===== config.mk =====
export PLATFORM = asap7
export DESIGN_NAME = student_iic_target
export DESIGN_NICKNAME = d
export VERILOG_FILES = /design/src/rtl/student_iic_target_pkg.sv /design/src/rtl/student_iic_sync_edge.sv /design/src/rtl/student_iic_target.sv
export SDC_FILE = /design/constraint.sdc
export NUM_CORES = 1
export LEC_CHECK = 0
export ABC_CLOCK_PERIOD_IN_PS = 630
export BUFFER_PORTS_ARGS = -buffer_cell BUFx3_ASAP7_75t_R
export CAP_MARGIN = 0
export CORE_MARGIN = 1.5
export CORE_UTILIZATION = 55
export CORNER = TC
export CTS_CLUSTER_SIZE = 12
export DETAILED_ROUTE_END_ITERATION = 8
export MAX_ROUTING_LAYER = M5
export PLACE_DENSITY = 0.73
export SYNTH_ARGS = -nofsm -noshare
export SYNTH_HDL_FRONTEND = slang
export SYNTH_SLANG_ARGS = --single-unit

===== constraint.sdc =====
# times in ps, capacitances in fF
create_clock -name clk_i -period 630 [get_ports clk_i]
set_clock_uncertainty 10 [all_clocks]
set_input_delay 126 -clock clk_i [delete_from_list [all_inputs] [get_ports clk_i]]
set_output_delay 126 -clock clk_i [all_outputs]
set_load 0.5 [all_outputs]

===== src/rtl/student_iic_target_pkg.sv =====
// Shared types and constants for the student I2C target.
// The FSM state enum is used by the top-level protocol engine.
package student_iic_target_pkg;

  typedef enum logic [2:0] {
    ST_IDLE     = 3'd0,
    ST_ADDR     = 3'd1,
    ST_ADDR_ACK = 3'd2,
    ST_WR_BYTE  = 3'd3,
    ST_WR_ACK   = 3'd4,
    ST_RD_BYTE  = 3'd5,
    ST_RD_ACK   = 3'd6
  } iic_tgt_state_e;

  localparam logic       IicAckBit      = 1'b0;
  localparam logic [3:0] IicBitsPerByte = 4'd8;

endpackage


===== src/rtl/student_iic_sync_edge.sv =====
// Pad input synchroniser plus one registered copy for edge detection.
// level_o is the synchronised value; rise_o/fall_o are one-cycle pulses.
module student_iic_sync_edge #(
  parameter int SyncStages = 2
) (
  input  logic clk_i,
  input  logic rst_ni,
  input  logic d_i,
  output logic level_o,
  output logic rise_o,
  output logic fall_o
);

  logic [SyncStages-1:0] sync_q;
  logic                  prev_q;

  // NOTE: synchroniser flops reset to 1 so a reset bus looks idle and no false START/STOP appears.
  always_ff @(posedge clk_i or negedge rst_ni) begin
    if (!rst_ni) begin
      sync_q <= '1;
      prev_q <= 1'b1;
    end else begin
      sync_q <= {sync_q[SyncStages-2:0], d_i};
      prev_q <= sync_q[SyncStages-1];
    end
  end

  assign level_o = sync_q[SyncStages-1];
  assign rise_o  = sync_q[SyncStages-1] & ~prev_q;
  assign fall_o  = ~sync_q[SyncStages-1] & prev_q;

endmodule


===== src/rtl/student_iic_target.sv =====
// I2C target with fixed device address and a pointer-addressed byte register space.
// No clock stretching; SDA is only ever changed in the cycle after a synced SCL fall.
module student_iic_target
  import student_iic_target_pkg::*;
#(
  parameter logic [6:0] DevAddr    = 7'h1A,
  parameter int         PtrWidth   = 4,
  parameter int         SyncStages = 2
) (
  input  logic                clk_i,
  input  logic                rst_ni,
  input  logic                scl_i,
  input  logic                sda_i,
  output logic                sda_oe_o,
  output logic                wr_valid_o,
  output logic [PtrWidth-1:0] wr_addr_o,
  output logic [7:0]          wr_data_o,
  output logic [PtrWidth-1:0] rd_addr_o,
  input  logic [7:0]          rd_data_i,
  output logic                busy_o
);

  logic scl, scl_rise, scl_fall;
  logic sda, sda_rise, sda_fall;

  student_iic_sync_edge #(.SyncStages(SyncStages)) u_scl_sync (
    .clk_i  (clk_i),
    .rst_ni (rst_ni),
    .d_i    (scl_i),
    .level_o(scl),
    .rise_o (scl_rise),
    .fall_o (scl_fall)
  );

  student_iic_sync_edge #(.SyncStages(SyncStages)) u_sda_sync (
    .clk_i  (clk_i),
    .rst_ni (rst_ni),
    .d_i    (sda_i),
    .level_o(sda),
    .rise_o (sda_rise),
    .fall_o (sda_fall)
  );

  logic start_det, stop_det;
  assign start_det = scl & sda_fall;
  assign stop_det  = scl & sda_rise;

  iic_tgt_state_e      state_q, state_d;
  logic [3:0]          bit_cnt_q, bit_cnt_d;
  logic [7:0]          shift_q, shift_d;
  logic [PtrWidth-1:0] ptr_q, ptr_d;
  logic                ptr_byte_q, ptr_byte_d;
  logic                rw_q, rw_d;
  logic                sda_oe_q, sda_oe_d;
  logic                busy_q, busy_d;
  logic                wr_valid_q, wr_valid_d;
  logic [PtrWidth-1:0] wr_addr_q, wr_addr_d;
  logic [7:0]          wr_data_q, wr_data_d;

  logic [7:0] rx_byte;
  logic       last_bit;
  assign rx_byte  = {shift_q[6:0], sda};
  assign last_bit = (bit_cnt_q == IicBitsPerByte - 4'd1);

  always_comb begin
    // NOTE: every next-state signal gets a default first, so no path can infer a latch.
    state_d    = state_q;
    bit_cnt_d  = bit_cnt_q;
    shift_d    = shift_q;
    ptr_d      = ptr_q;
    ptr_byte_d = ptr_byte_q;
    rw_d       = rw_q;
    sda_oe_d   = sda_oe_q;
    busy_d     = busy_q;
    wr_valid_d = 1'b0;
    wr_addr_d  = wr_addr_q;
    wr_data_d  = wr_data_q;

    if (stop_det) begin
      state_d  = ST_IDLE;
      sda_oe_d = 1'b0;
      busy_d   = 1'b0;
    end else if (start_det) begin
      state_d   = ST_ADDR;
      sda_oe_d  = 1'b0;
      bit_cnt_d = '0;
      shift_d   = '0;
    end else begin
      unique case (state_q)
        ST_IDLE: begin
          bit_cnt_d = '0;
          shift_d   = '0;
          sda_oe_d  = 1'b0;
        end
        ST_ADDR: if (scl_rise) begin
          shift_d   = rx_byte;
          bit_cnt_d = bit_cnt_q + 4'd1;
          if (last_bit) begin
            if (rx_byte[7:1] == DevAddr) begin
              state_d    = ST_ADDR_ACK;
              busy_d     = 1'b1;
              rw_d       = rx_byte[0];
              ptr_byte_d = 1'b1;
            end else begin
              state_d = ST_IDLE;
            end
          end
        end
        // First fall starts driving the ACK, second fall ends the ACK clock.
        ST_ADDR_ACK: if (scl_fall) begin
          if (!sda_oe_q) begin
            sda_oe_d = ~IicAckBit;
          end else if (rw_q) begin
            state_d   = ST_RD_BYTE;
            shift_d   = rd_data_i;
            sda_oe_d  = ~rd_data_i[7];
            bit_cnt_d = '0;
          end else begin
            state_d   = ST_WR_BYTE;
            sda_oe_d  = 1'b0;
            bit_cnt_d = '0;
          end
        end
        ST_WR_BYTE: if (scl_rise) begin
          shift_d   = rx_byte;
          bit_cnt_d = bit_cnt_q + 4'd1;
          if (last_bit) begin
            state_d = ST_WR_ACK;
            if (ptr_byte_q) begin
              ptr_d      = rx_byte[PtrWidth-1:0];
              ptr_byte_d = 1'b0;
            end else begin
              wr_valid_d = 1'b1;
              wr_addr_d  = ptr_q;
              wr_data_d  = rx_byte;
              ptr_d      = ptr_q + PtrWidth'(1);
            end
          end
        end
        ST_WR_ACK: if (scl_fall) begin
          if (!sda_oe_q) begin
            sda_oe_d = ~IicAckBit;
          end else begin
            state_d   = ST_WR_BYTE;
            sda_oe_d  = 1'b0;
            bit_cnt_d = '0;
          end
        end
        ST_RD_BYTE: if (scl_fall) begin
          if (last_bit) begin
            state_d  = ST_RD_ACK;
            sda_oe_d = 1'b0;
            ptr_d    = ptr_q + PtrWidth'(1);
          end else begin
            shift_d   = {shift_q[6:0], 1'b0};
            sda_oe_d  = ~shift_q[6];
            bit_cnt_d = bit_cnt_q + 4'd1;
          end
        end
        // Any fall seen here follows an ACK: a NACK leaves on the preceding rise.
        ST_RD_ACK: begin
          if (scl_rise && (sda != IicAckBit)) begin
            state_d = ST_IDLE;
            busy_d  = 1'b0;
          end else if (scl_fall) begin
            state_d   = ST_RD_BYTE;
            shift_d   = rd_data_i;
            sda_oe_d  = ~rd_data_i[7];
            bit_cnt_d = '0;
          end
        end
        default: state_d = ST_IDLE;
      endcase
    end
  end

  // NOTE: state registers use non-blocking assignments so every flop samples pre-edge values.
  always_ff @(posedge clk_i or negedge rst_ni) begin
    if (!rst_ni) begin
      state_q    <= ST_IDLE;
      bit_cnt_q  <= '0;
      shift_q    <= '0;
      ptr_q      <= '0;
      ptr_byte_q <= 1'b0;
      rw_q       <= 1'b0;
      sda_oe_q   <= 1'b0;
      busy_q     <= 1'b0;
      wr_valid_q <= 1'b0;
      wr_addr_q  <= '0;
      wr_data_q  <= '0;
    end else begin
      state_q    <= state_d;
      bit_cnt_q  <= bit_cnt_d;
      shift_q    <= shift_d;
      ptr_q      <= ptr_d;
      ptr_byte_q <= ptr_byte_d;
      rw_q       <= rw_d;
      sda_oe_q   <= sda_oe_d;
      busy_q     <= busy_d;
      wr_valid_q <= wr_valid_d;
      wr_addr_q  <= wr_addr_d;
      wr_data_q  <= wr_data_d;
    end
  end

  assign sda_oe_o   = sda_oe_q;
  assign wr_valid_o = wr_valid_q;
  assign wr_addr_o  = wr_addr_q;
  assign wr_data_o  = wr_data_q;
  assign rd_addr_o  = ptr_q;
  assign busy_o     = busy_q;

endmodule

== Word-level counts from Yosys, hierarchy flattened ==
Index checks and enable logic that the tools add are counted.
Storage, ports and cells
  flip-flop bits (word level): 41
  input port bits: 12
  output and inout port bits: 19
  word-level logic and storage cells: 165
Operators by class
  add/subtract/negate cells: 2
  eq/ne operators: 44
  mux-type cells: 70
  bitwise gates (word level): 15
  reduce and logical (&&, ||, !) cells: 19
Operator list (count)
  $mux 7: 9
  $mux 4: 13
  $ne 4x4->1 const B: 12
  $mux 3: 15
  $ne 3x3->1 const B: 12
  $pmux 7 s5: 1
  $mux 1: 25
  $reduce_and 6->1: 4
  $pmux 3 s7: 1
  $pmux 4 s5: 1
  $ne 2x2->1 const B: 7
  $reduce_and 12->1: 1
  $reduce_bool 6->1: 2
  $reduce_and 10->1: 1
  $eq 3x3->1 const B: 3
  $ne 3x1->1 const B: 3
  $not 1->1: 9
  $reduce_and 9->1: 1
  $add 4x1->4 const B: 2
  $pmux 4 s2: 1
  $reduce_and 8->1: 1
  $eq 7x5->1 const B: 1
  $reduce_and 7->1: 1
  $reduce_bool 7->1: 1
  14 further kinds: 23

== Depth between registers and ports, before layout ==
Gate-level depths: netlist of run 1.
  depth in word-level cells: 7
  depth in mapped cells: 8
  mapped depth without buffers: 6

== Hierarchy ==
From an unflattened synthesis of run 1, not the netlist that was laid out.
Unflattened totals
  cells, all modules: 267
  area total of the unflattened synthesis: 35.998 um^2
By module, submodules not included
  student_iic_target: times used 1, cells an instance 251, area an instance 32.907 um^2, sequential area each 13.268 um^2
  student_iic_sync_edge: times used 2, cells an instance 8, area an instance 1.545 um^2, sequential area each 1.137 um^2

== Worst setup path before layout of run 1 ==
Ideal clock, no wire load.
  kind: register to register
  start point: register u_sda_sync.sync_q[1]
  end point: register shift_q[1]
  setup time: 18.8 ps
  arrival time: 270.9 ps
  required time: 601.2 ps
  path slack: 330.3 ps
  stages on the path, launching flop included: 9
  buffers on the path: 2
  period minus slack after synthesis: 299.7 ps
  path through: DFFASRHQNx1 -> BUFx6f -> INVx8 -> OR3x2 -> OA211x2 -> OR4x1 -> BUFx6f -> NOR2x2 -> OA21x2
On the way
  longest elaborated chain between the ends: 5
  elaborated cells between the ends (all ways): 18
  classes of those cells: 8 x eq/ne; 1 x mux; 6 x bitwise; 3 x reduce/logical
Ends and longest elaborated chain
  start, declared: line student_iic_sync_edge.sv:14  | logic [SyncStages-1:0] sync_q;
  start signal, assigned: line student_iic_sync_edge.sv:23  | sync_q <= {sync_q[SyncStages-2:0], d_i};
  $not 1->1: line student_iic_sync_edge.sv:30  | assign fall_o = ~sync_q[SyncStages-1] & prev_q;
  $and 1x1->1: line student_iic_sync_edge.sv:30
  $and 1x1->1: line student_iic_target.sv:45  | assign start_det = scl & sda_fall;
  $ne 3x3->1 (no line), or another cell as far along
  $reduce_and 10->1 (no line)
  end signal, assigned: line student_iic_target.sv:194  | shift_q <= shift_d;
  end, declared: line student_iic_target.sv:50  | logic [7:0] shift_q, shift_d;
Parallel ways exist; a longest one is shown, timed or not.
A chain may end at the register's enable or synchronous reset.

== Final worst setup path of run 1 ==
  start point: register state_q[0]
  end point: register shift_q[2]
On the way
  longest elaborated chain between the ends: 4
  elaborated cells between the ends (all ways): 19
  classes of those cells: 13 x eq/ne; 2 x mux; 4 x reduce/logical
Ends and longest elaborated chain
  start, declared: line student_iic_target.sv:48  | iic_tgt_state_e state_q, state_d;
  start signal, assigned: line student_iic_target.sv:192  | state_q <= state_d;
  $eq 3x2->1 or $eq 3x1->1 (tied branches): line student_iic_target.sv:89  | unique case (state_q)
  $reduce_or 2->1 (no line)
  $reduce_bool 6->1 (no line), or another cell as far along
  $reduce_and 10->1 (no line) or $mux 7 (tied branches)
Parallel ways exist; a longest one is shown, timed or not.

==> run_results.csv, run 1 <==
group,metric,value,unit
placed_design,gp_congestion,0.5585,
clocking,postCtsSetupBuffers,0,
placed_design,numPortBuffers,30,
global_route,grt_pass1_vias,2401,
power,power_density,2919,mW/mm^2
detailed_routing,dr.pass1.iters,2,
yosys,ys_warn_count,1,
global_route,grt_usage,9.490,%
sta,fin_crit,357.3,ps
clocking,h-tree-depth,2,
worst_setup_path,critPathMaxStageDelay,105,ps
global_route,grt_overflow,0,
sta,clock.fmax,2.799,GHz
cells_and_area,regArea,15.54,um^2
global_route,grt_start_max_net_pins,42,
job,max_cap_violations,0,
worst_setup_path,required,658,ps
clocking,cts_buffer_depth,2,
clocking,clock_sinks,41,
worst_setup_path,critPathSlowestCell,"DFFASRHQNx1",
clocking,cts_root_buffer,"BUFx2",
detailed_routing,wl_m3,365,um
sta,rsz0062_at_grt,"no",
die,die_area,123.2,um^2
yosys,syn_inst,264,
clocking,cts_buffers,5,
clocking,cts_tree,"built",
worst_hold_path,hold_depth,1,
sta,setup-violations-final,0,
cells_and_area,multiInputGateArea,17.48,um^2
sta,worstMarginPinSlew,134.0,ps
die,die-height,11.10,um
die,die_x,11.10,um
yosys,ys_types,35,
cells_and_area,insertedDiodeCount,0,
die,start_util,57.30,%
status,outcome,"finished, final reports clean",
clocking,clk_pin_slew_worst_paths,36,ps
detailed_routing,wire_per_inst,1.873,um
worst_setup_path,path_max_fanout,12,
sta,finalHoldViolCount,0,
worst_setup_path,worstSetupPathType,"reg2reg",
power,vdd_drop_max,866.9,uV
worst_setup_path,crit_chain,"INVx1 -> AND3x1 -> OA211x2 -> OR4x1 -> NOR2x2 -> OA21x2",
sta,final.setup.tns,0,ps
detailed_routing,ant_nets,0,
yosys,async_flop_share,100.0,%
cells_and_area,nNetsFinal,341,
die,rows,29,
worst_setup_path,reg2reg_depth,6,
detailed_routing,first_iter_violations,79,
yosys,synth_area_per_cell,0.1367,um^2
detailed_routing,dr_wl_m4,69,um
clocking,hold_buffers,0,
sta,setup_slack,272.7,ps
cells_and_area,drive_gt1_share,27.36,%
placed_design,pre_cts_ws,281.4,ps
power,leakagePower,33.71,nW
yosys,seq_area_frac_synth,43.05,%
worst_setup_path,crit_path_start_kind,"register",
detailed_routing,wl,725,um
sta,drv_slew,0,
detailed_routing,viasPerCell,6.817,
detailed_routing,route.vias.total,2638,
worst_setup_path,arrival,385,ps
sta,fin_crit_sh,56.71,%
global_route,grt_pass1_wl,1.163,mm
detailed_routing,drcViolationCount,0,
die,pin_count,31,
clocking,clock_latency,54,ps
cells_and_area,fillCellCount,347,
yosys,synthFlopType,"DFFASRHQNx1",
placed_design,hpwl,556.1,um
worst_hold_path,worst_hold_path_type,"reg2reg",
worst_setup_path,end_kind,"register",
detailed_routing,wl_m2,273,um
sta,slew_headroom,58.11,%
die,coreArea,63.00,um^2
cells_and_area,area_growth,15.43,%
yosys,syn-cell-area,36.10,um^2
yosys,ys_ff_latch,41,
clocking,cts-resized-gates,0,
==> synthesized netlist by cell type, types with 3 or more instances <==
library cell / count / area, um^2
NAND3x1: 3 / 0.4811
OAI21x1: 5 / 0.5832
DFFASRHQNx1: 41 / 15.54
AOI21x1: 4 / 0.4666
AND4x1: 5 / 0.5103
BUFx2: 7 / 0.5103
OR3x1: 16 / 1.400
NAND2x1: 13 / 1.137
OA21x2: 26 / 2.654
NOR2x1: 3 / 0.2624
AO22x1: 11 / 1.443
AND3x1: 16 / 1.400
AO21x1: 28 / 2.449
OA211x2: 4 / 0.4666
AND2x2: 12 / 1.050
BUFx6f: 3 / 0.4374
AO32x1: 7 / 0.8165
INVx1: 39 / 1.706
==> power by group <==
group	internal (mW)	switching (mW)	leakage (nW)
sequential	0.0522	0.00488	6.16
clock	0.0142	0.0244	0.682
combinational	0.0106	0.0153	26.9
total	0.0770	0.0446	33.7
==> registers in the layout, indices dropped and copies added, names as in the netlist, 2 cells and up <==
name	cells
bit_cnt_q	4
rd_addr_o	4
shift_q	7
state_q	3
u_scl_sync.sync_q	2
u_sda_sync.sync_q	2
wr_addr_o	4
wr_data_o	8
==> cell type report <==
cell class | instances | share of cell area [%]
Clock buffer | 6 | 1.295
Clock inverter | 1 | 0.2099
Inverter | 41 | 4.584
Multi-Input combinational cell | 169 | 41.95
Sequential cell | 41 | 37.30
Tap cell | 58 | 4.059
Tie cell | 41 | 4.304
Timing Repair Buffer | 30 | 6.298
==> cells in the final DEF, fill, tap and decap left out <==
master       netlist  layout
AO22x1            11      11
OAI22x1            2       2
AO32x1             7       7
DFFASRHQNx1       41      41
BUFx2              7       5
OR4x1              2       2
OA211x2            4       4
AO211x2            1       1
AO221x1            1       1
OR3x1             16      16
NOR2x2             1       1
XOR2x2             2       2
AO31x2             1       1
NAND2x2            1       1
AOI21x1            4       4
BUFx8              0       1
NOR3x1             1       1
AND4x1             5       5
BUFx3              2      30
AND2x2            12      12
OAI21x1            5       5
TIEHIx1            1      41
AOI22x1            1       1
AO21x1            28      28
NOR2x1             3       3
OR2x2              1       1
INVx8              1       1
INVx1             39      39
OA33x2             1       1
NAND3x1            3       3
INVx2              1       1
OA21x2            26      26
OR3x2              1       1
NAND2x1           13      13
AND3x1            16      16
INVx4              0       1
==> per-stage QoR <==
stage	cells	utilization, %	hold slack [ps]	cell area, um^2	power [mW]
after CTS	387	66.14	37.94	41.67	0.1224
after detailed placement	380	65.15	39.72	41.04	0.08466
after floorplan	304	-	36.63	37.85	0.08029
after global placement	380	65.15	37.83	41.04	0.08449
after global routing	387	66.14	38.89	41.67	0.1263
final	387	66.14	36.53	41.67	0.1216
==> path summary, 6_finish.rpt <==
kind,start,to,slack [ps]
setup / recovery,state_q[0],shift_q[2],273
hold / removal,u_scl_sync.sync_q[0],u_scl_sync.sync_q[1],37
setup reg to reg,state_q[0],shift_q[2],273
hold reg to reg,u_scl_sync.sync_q[0],u_scl_sync.sync_q[1],37
max in group asynchronous,rst_ni,u_sda_sync.sync_q[0],475
min in group asynchronous,rst_ni,state_q[0],74
==> routing by layer <==
layer | vias to the layer above | part of all wire (%) | GRT usage [%]
M4 | 18 | 9.5 | 1.862
M2 | 1447 | 38 | 16.71
M6 | 0 | 0 | -
M3 | 166 | 50 | 14.80
M7 | - | 0 | -
M5 | 0 | 2.3 | 1.991
M1 | 1007 | - | -
==> cells by family (layout without fill, tap and decap cells) <==
group / count (synthesis) / count (layout) / synth area share [%]
AO/OA/AOI/OAI: 92 / 92 / 27.91
AND/OR/NAND/NOR: 75 / 75 / 19.63
buffers and inverters: 53 / 78 / 8.401
flip-flops: 41 / 41 / 43.05
XOR/XNOR: 2 / 2 / 0.8885
other: 1 / 41 / 0.1212
==> worst max-delay path: cells and delay by family, from the launching register on <==
family / cells / cell delay, ps
buffers and inverters: 1 / 49
flip-flops: 1 / 105
AND/OR/NAND/NOR: 3 / 113
AO/OA/AOI/OAI: 2 / 62
(Power assumes the default switching activity.)
==> run 2: changes to the inputs <==
--- a/config.mk
+++ b/config.mk
@@ -5,7 +5,7 @@
 export SDC_FILE = /design/constraint.sdc
 export NUM_CORES = 1
 export LEC_CHECK = 0
-export ABC_CLOCK_PERIOD_IN_PS = 630
+export ABC_CLOCK_PERIOD_IN_PS = 350
 export BUFFER_PORTS_ARGS = -buffer_cell BUFx3_ASAP7_75t_R
 export CAP_MARGIN = 0
 export CORE_MARGIN = 1.5
==> constraint.sdc (replaced) <==
# times in ps, capacitances in fF
create_clock -name clk_i -period 350 [get_ports clk_i]
set_clock_uncertainty 10 [all_clocks]
set_input_delay 70 -clock clk_i [delete_from_list [all_inputs] [get_ports clk_i]]
set_output_delay 70 -clock clk_i [all_outputs]
set_load 0.5 [all_outputs]
==> run 2 against run 1 <==
Net effect: die area unchanged; critical path depth did not move; final area is 2.0% higher; routed wire length grew 0.14%; first-iteration DRC count up 27%; sequential cell count stayed put; largest cell class unchanged; highest routed layer unchanged.
==> run_results.csv, run 2 (synthesis gave the netlist of run 1 again) <==
group,metric,value,unit
sta,fin_crit,332.8,ps
worst_hold_path,min_from,"sda_i",
sta,hold_ws,14.75,ps
clocking,cts_buffer_depth,2,
cells_and_area,drive_gt1_share,29.50,%
clocking,hold_buffers,2,
die,die_x,11.10,um
worst_setup_path,required,382,ps
clocking,cts-resized-gates,0,
worst_setup_path,worstSetupPathType,"reg2reg",
sta,final.setup.tns,0,ps
cells_and_area,final_cells,397,
power,power,0.2242,mW
clocking,cts_buffers,5,
clocking,clock_sinks,41,
power,leakagePower,35.19,nW
detailed_routing,route.vias.total,2736,
placed_design,post_dp_cell_area,41.74,um^2
sta,drv_slew,0,
power,power_density,5273,mW/mm^2
cells_and_area,largest_register_ffs,8,
job,max_cap_violations,0,
die,pin_count,31,
worst_setup_path,r2r_slack,17,ps
sta,slew_headroom,58.68,%
die,die-height,11.10,um
worst_setup_path,cpLargestDelayFamily,"simple AND/OR/NAND/NOR gates",
worst_setup_path,critPathSlowestCell,"DFFASRHQNx1",
worst_setup_path,worstPathBufferInverterCount,1,
global_route,grt_start_max_net_pins,42,
clocking,clock_latency,54,ps
sta,worstMarginPinSlew,132.2,ps
detailed_routing,first_iter_violations,100,
clocking,h-tree-depth,2,
worst_setup_path,crit_path_start_kind,"register",
sta,setup-violations-final,0,
detailed_routing,ant_nets,0,
worst_setup_path,crit_chain,"INVx8 -> OR3x2 -> OA211x2 -> OR4x1 -> NOR2x2 -> OA21x2",
cells_and_area,fillCellCount,348,
status,outcome,"finished, final reports clean",
global_route,grt_overflow,0,
worst_setup_path,arrival,365,ps
cells_and_area,design_area,42.52,um^2
worst_setup_path,critPathCapture,"shift_q[0]",
cells_and_area,area_growth,17.77,%
global_route,grt_usage,9.537,%
cells_and_area,postLayoutCoreUtil,67.48,%
worst_setup_path,crit_start,"u_sda_sync.sync_q[1]",
detailed_routing,dr.pass1.iters,3,
placed_design,hpwl,563.2,um
detailed_routing,viasPerCell,6.892,
die,coreArea,63.00,um^2
sta,fin_crit_sh,95.09,%
placed_design,dp_cells,388,
detailed_routing,wire_per_inst,1.829,um
clocking,cts_root_buffer,"BUFx2",
clocking,clk_pin_slew_worst_paths,37,ps
die,die_area,123.2,um^2
global_route,grt_pass1_vias,2473,
worst_setup_path,reg2reg_depth,6,
placed_design,pre_cts_ws,22.48,ps
worst_hold_path,worst_hold_path_type,"in2reg",
sta,clock.fmax,3.005,GHz
cells_and_area,nNetsFinal,351,
placed_design,gp_congestion,0.5606,
worst_setup_path,end_kind,"register",
sta,rsz0062_at_grt,"no",
sta,finalHoldViolCount,0,
worst_setup_path,critPathMaxStageDelay,92,ps
detailed_routing,wl,726,um
placed_design,numPortBuffers,30,
clocking,cts_tree,"built",
clocking,postCtsSetupBuffers,0,
sta,setup_slack,17.20,ps
die,rows,29,
die,start_util,57.30,%
worst_setup_path,r2r_end,"shift_q[0]",
worst_setup_path,path_max_fanout,8,
cells_and_area,final_cell_mix,"DFFASRHQNx1 (41), TIEHIx1 (41), INVx1 (39)",
detailed_routing,drcViolationCount,0,
worst_setup_path,timing.rr.start,"u_sda_sync.sync_q[1]",
cells_and_area,insertedDiodeCount,0,
power,vdd_drop_max,2015,uV
global_route,grt_pass1_wl,1.186,mm
worst_setup_path,crit_cells,6,
[run 2: area by class of cell]
type / instances / area (um^2) / area share [%]
Clock buffer: 6 / 0.5395 / 1.269
Tap cell: 58 / 1.691 / 3.978
Inverter: 41 / 1.910 / 4.492
Timing Repair Buffer: 40 / 3.470 / 8.162
Clock inverter: 1 / 0.08748 / 0.2058
Tie cell: 41 / 1.793 / 4.218
Sequential cell: 41 / 15.54 / 36.56
Multi-Input combinational cell: 169 / 17.48 / 41.12
[run 2: worst register-to-register path, stage delays in order, from the launching register on]
cell and delay [ps]:
DFFASRHQNx1 92, INVx8 15, OR3x2 47, OA211x2 44, OR4x1 58, NOR2x2 28
OA21x2 27
[run 2: where the power goes]
| part | internal (mW) | total (mW) | switching, mW |
|---|---|---|---|
| sequential | 0.0940 | 0.0992 | 0.00525 |
| combinational | 0.0221 | 0.0542 | 0.0321 |
| clock | 0.0256 | 0.0708 | 0.0452 |
| total | 0.142 | 0.224 | 0.0825 |
[run 2: layer usage]
layer	GRT usage, %	wire, um
M7	-	0
M6	-	0
M5	1.721	15
M4	1.927	78
M3	14.95	359
M2	16.90	273
[run 2: worst min path at each step]
stage | endpoint | slack (ps) | cells after the start
finish | u_sda_sync.sync_q[0] | 15 | 2
CTS | u_sda_sync.sync_q[0] | 15 | 2
global route | u_scl_sync.sync_q[0] | 10 | 2
global placement | u_scl_sync.sync_q[1] | 39 | 1
floorplan | u_scl_sync.prev_q | 33 | 0
detailed placement | u_scl_sync.sync_q[1] | 38 | 1
==> run 3: changes to the inputs <==
--- a/config.mk
+++ b/config.mk
@@ -13,6 +13,7 @@
 export CORNER = TC
 export CTS_CLUSTER_SIZE = 12
 export DETAILED_ROUTE_END_ITERATION = 8
+export GPL_TIMING_DRIVEN = 0
 export MAX_ROUTING_LAYER = M5
 export PLACE_DENSITY = 0.73
 export SYNTH_ARGS = -nofsm -noshare
==> run 3 against run 2 <==
Net effect: sequential share of layout area decreased by 0.56 points; sequential cell count unchanged; register-to-register slack improved by 8 ps; highest routed layer unchanged; global-route usage increased by 0.18 points; critical endpoint is now wr_addr_o[1].
==> run_results.csv, run 3 (synthesis gave the netlist of run 1 again) <==
group,metric,value,unit
cells_and_area,largest_register_ffs,8,
placed_design,hpwl,572,um
power,leakagePower,36.26,nW
detailed_routing,wl_m3,382,um
status,outcome,"finished, final reports clean",
clocking,cts_root_buffer,"BUFx2",
worst_hold_path,worst_hold_path_type,"in2reg",
die,pin_count,31,
detailed_routing,wl_m2,269,um
cells_and_area,final_cell_mix,"DFFASRHQNx1 (41), TIEHIx1 (41), INVx1 (39)",
die,die_area,123.2,um^2
placed_design,post_dp_cell_area,42.17,um^2
cells_and_area,area_growth,19.59,%
sta,clock.fmax,3.078,GHz
die,rows,29,
clocking,h-tree-depth,2,
sta,rsz0062_at_grt,"no",
global_route,grt_overflow,0,
clocking,clock_sinks,41,
detailed_routing,dr_wl_m4,71,um
clocking,postCtsSetupBuffers,0,
sta,finalHoldViolCount,0,
clocking,clk_pin_slew_worst_paths,40,ps
die,start_util,57.30,%
clocking,cts_tree,"built",
cells_and_area,design_area,43.17,um^2
cells_and_area,insertedDiodeCount,0,
worst_setup_path,arrival,355,ps
detailed_routing,dr.pass1.iters,4,
detailed_routing,wl,743,um
die,die_x,11.10,um
die,die-height,11.10,um
cells_and_area,nNetsFinal,355,
worst_setup_path,path_max_fanout,10,
sta,final.setup.tns,0,ps
die,coreArea,63.00,um^2
global_route,grt_pass1_vias,2478,
power,vdd_drop_max,1919,uV
detailed_routing,first_iter_violations,96,
power,power_density,5609,mW/mm^2
global_route,grt_use_m2,16.36,%
detailed_routing,viasPerCell,6.868,
global_route,grt_busiest_layer,"M2",
sta,fin_crit,324.9,ps
detailed_routing,ant_nets,0,
sta,drv_slew,0,
cells_and_area,drive_gt1_share,30.52,%
sta,setup_slack,25.12,ps
sta,fin_crit_sh,92.82,%
placed_design,numPortBuffers,30,
worst_setup_path,crit_path_start_kind,"register",
clocking,clock_latency,56,ps
detailed_routing,route.vias.total,2761,
global_route,grtUsagem4,2.384,%
detailed_routing,drcViolationCount,0,
global_route,grt_pass1_wl,1.194,mm
clocking,cts_buffer_depth,2,
global_route,use_m3,15.49,%
global_route,grt_usage,9.716,%
job,max_cap_violations,0,
placed_design,gp_congestion,0.5699,
clocking,hold_buffers,2,
clocking,cts_buffers,5,
global_route,grt_start_max_net_pins,42,
worst_setup_path,end_kind,"register",
worst_setup_path,required,380,ps
sta,slew_headroom,57.31,%
clocking,cts-resized-gates,0,
worst_setup_path,worstSetupPathType,"reg2reg",
sta,worstMarginPinSlew,136.6,ps
placed_design,pre_cts_ws,34.43,ps
detailed_routing,wire_per_inst,1.848,um
sta,setup-violations-final,0,
==> run 3: cell types whose count changed in the layout (fill, tap and decap cells not counted) <==
cell    previous run  this run
BUFx10             0         2
BUFx2              7        14
BUFx3             38        32
BUFx6f             0         3
BUFx8              1         0
==> run 3: layout make-up <==
type	count	area, um^2
Buffer	12	1.123
Tie cell	41	1.793
Sequential cell	41	15.54
Tap cell	58	1.691
Multi-Input combinational cell	169	17.48
Fill cell	362	19.83
Clock inverter	1	0.08748
Inverter	41	1.910
Timing Repair Buffer	32	2.770
Clock buffer	7	0.7727
==> run 3: power by group <==
part	leakage [nW]	internal (mW)	switching (mW)
registers	6.16	0.0939	0.00375
clock network	1.06	0.0398	0.0478
logic	29.0	0.0229	0.0339
total	36.3	0.157	0.0855
==> run 3: worst paths after layout <==
check / startpoint / endpoint / slack (ps) / cells after the start
setup reg to reg: bit_cnt_q[1] / wr_addr_o[1] / 25 / 8
hold / removal: scl_i / u_scl_sync.sync_q[0] / 14 / 2
min in group asynchronous: rst_ni / shift_q[4] / 14 / 1
setup / recovery: bit_cnt_q[1] / wr_addr_o[1] / 25 / 8
max in group asynchronous: rst_ni / u_scl_sync.sync_q[1] / 255 / 1
hold reg to reg: u_scl_sync.sync_q[0] / u_scl_sync.sync_q[1] / 37 / 1
==> run 3: stage by stage <==
| step | utilization (%) | instances | hold slack (ps) | total power [mW] |
|---|---|---|---|---|
| 2_1_floorplan | - | 304 | 33.33 | 0.1445 |
| 3_3_place_gp | 66.93 | 392 | 38.61 | 0.1564 |
| 3_5_place_dp | 66.93 | 392 | 40.03 | 0.1571 |
| 4_1_cts | 68.53 | 402 | 13.61 | 0.2419 |
| 5_1_grt | 68.53 | 402 | 8.940 | 0.2506 |
| 6_report | 68.53 | 402 | 13.73 | 0.2422 |
==> run 3: routing by layer <==
| metal | vias to the layer above | part of all wire [%] |
|---|---|---|
| M2 | 1516 | 36 |
| M1 | 1036 | - |
| M7 | - | 0 |
| M4 | 27 | 9.6 |
| M3 | 182 | 51 |
| M5 | 0 | 2.7 |
| M6 | 0 | 0 |
==> run 3: critical path: stages, from the launching register on <==
cell         delay [ps]
DFFASRHQNx1          62
BUFx2                32
NOR3x1               24
AND2x2               34
AND3x1               32
AND3x1               43
BUFx6f               29
AO21x1               20
OA21x2               21
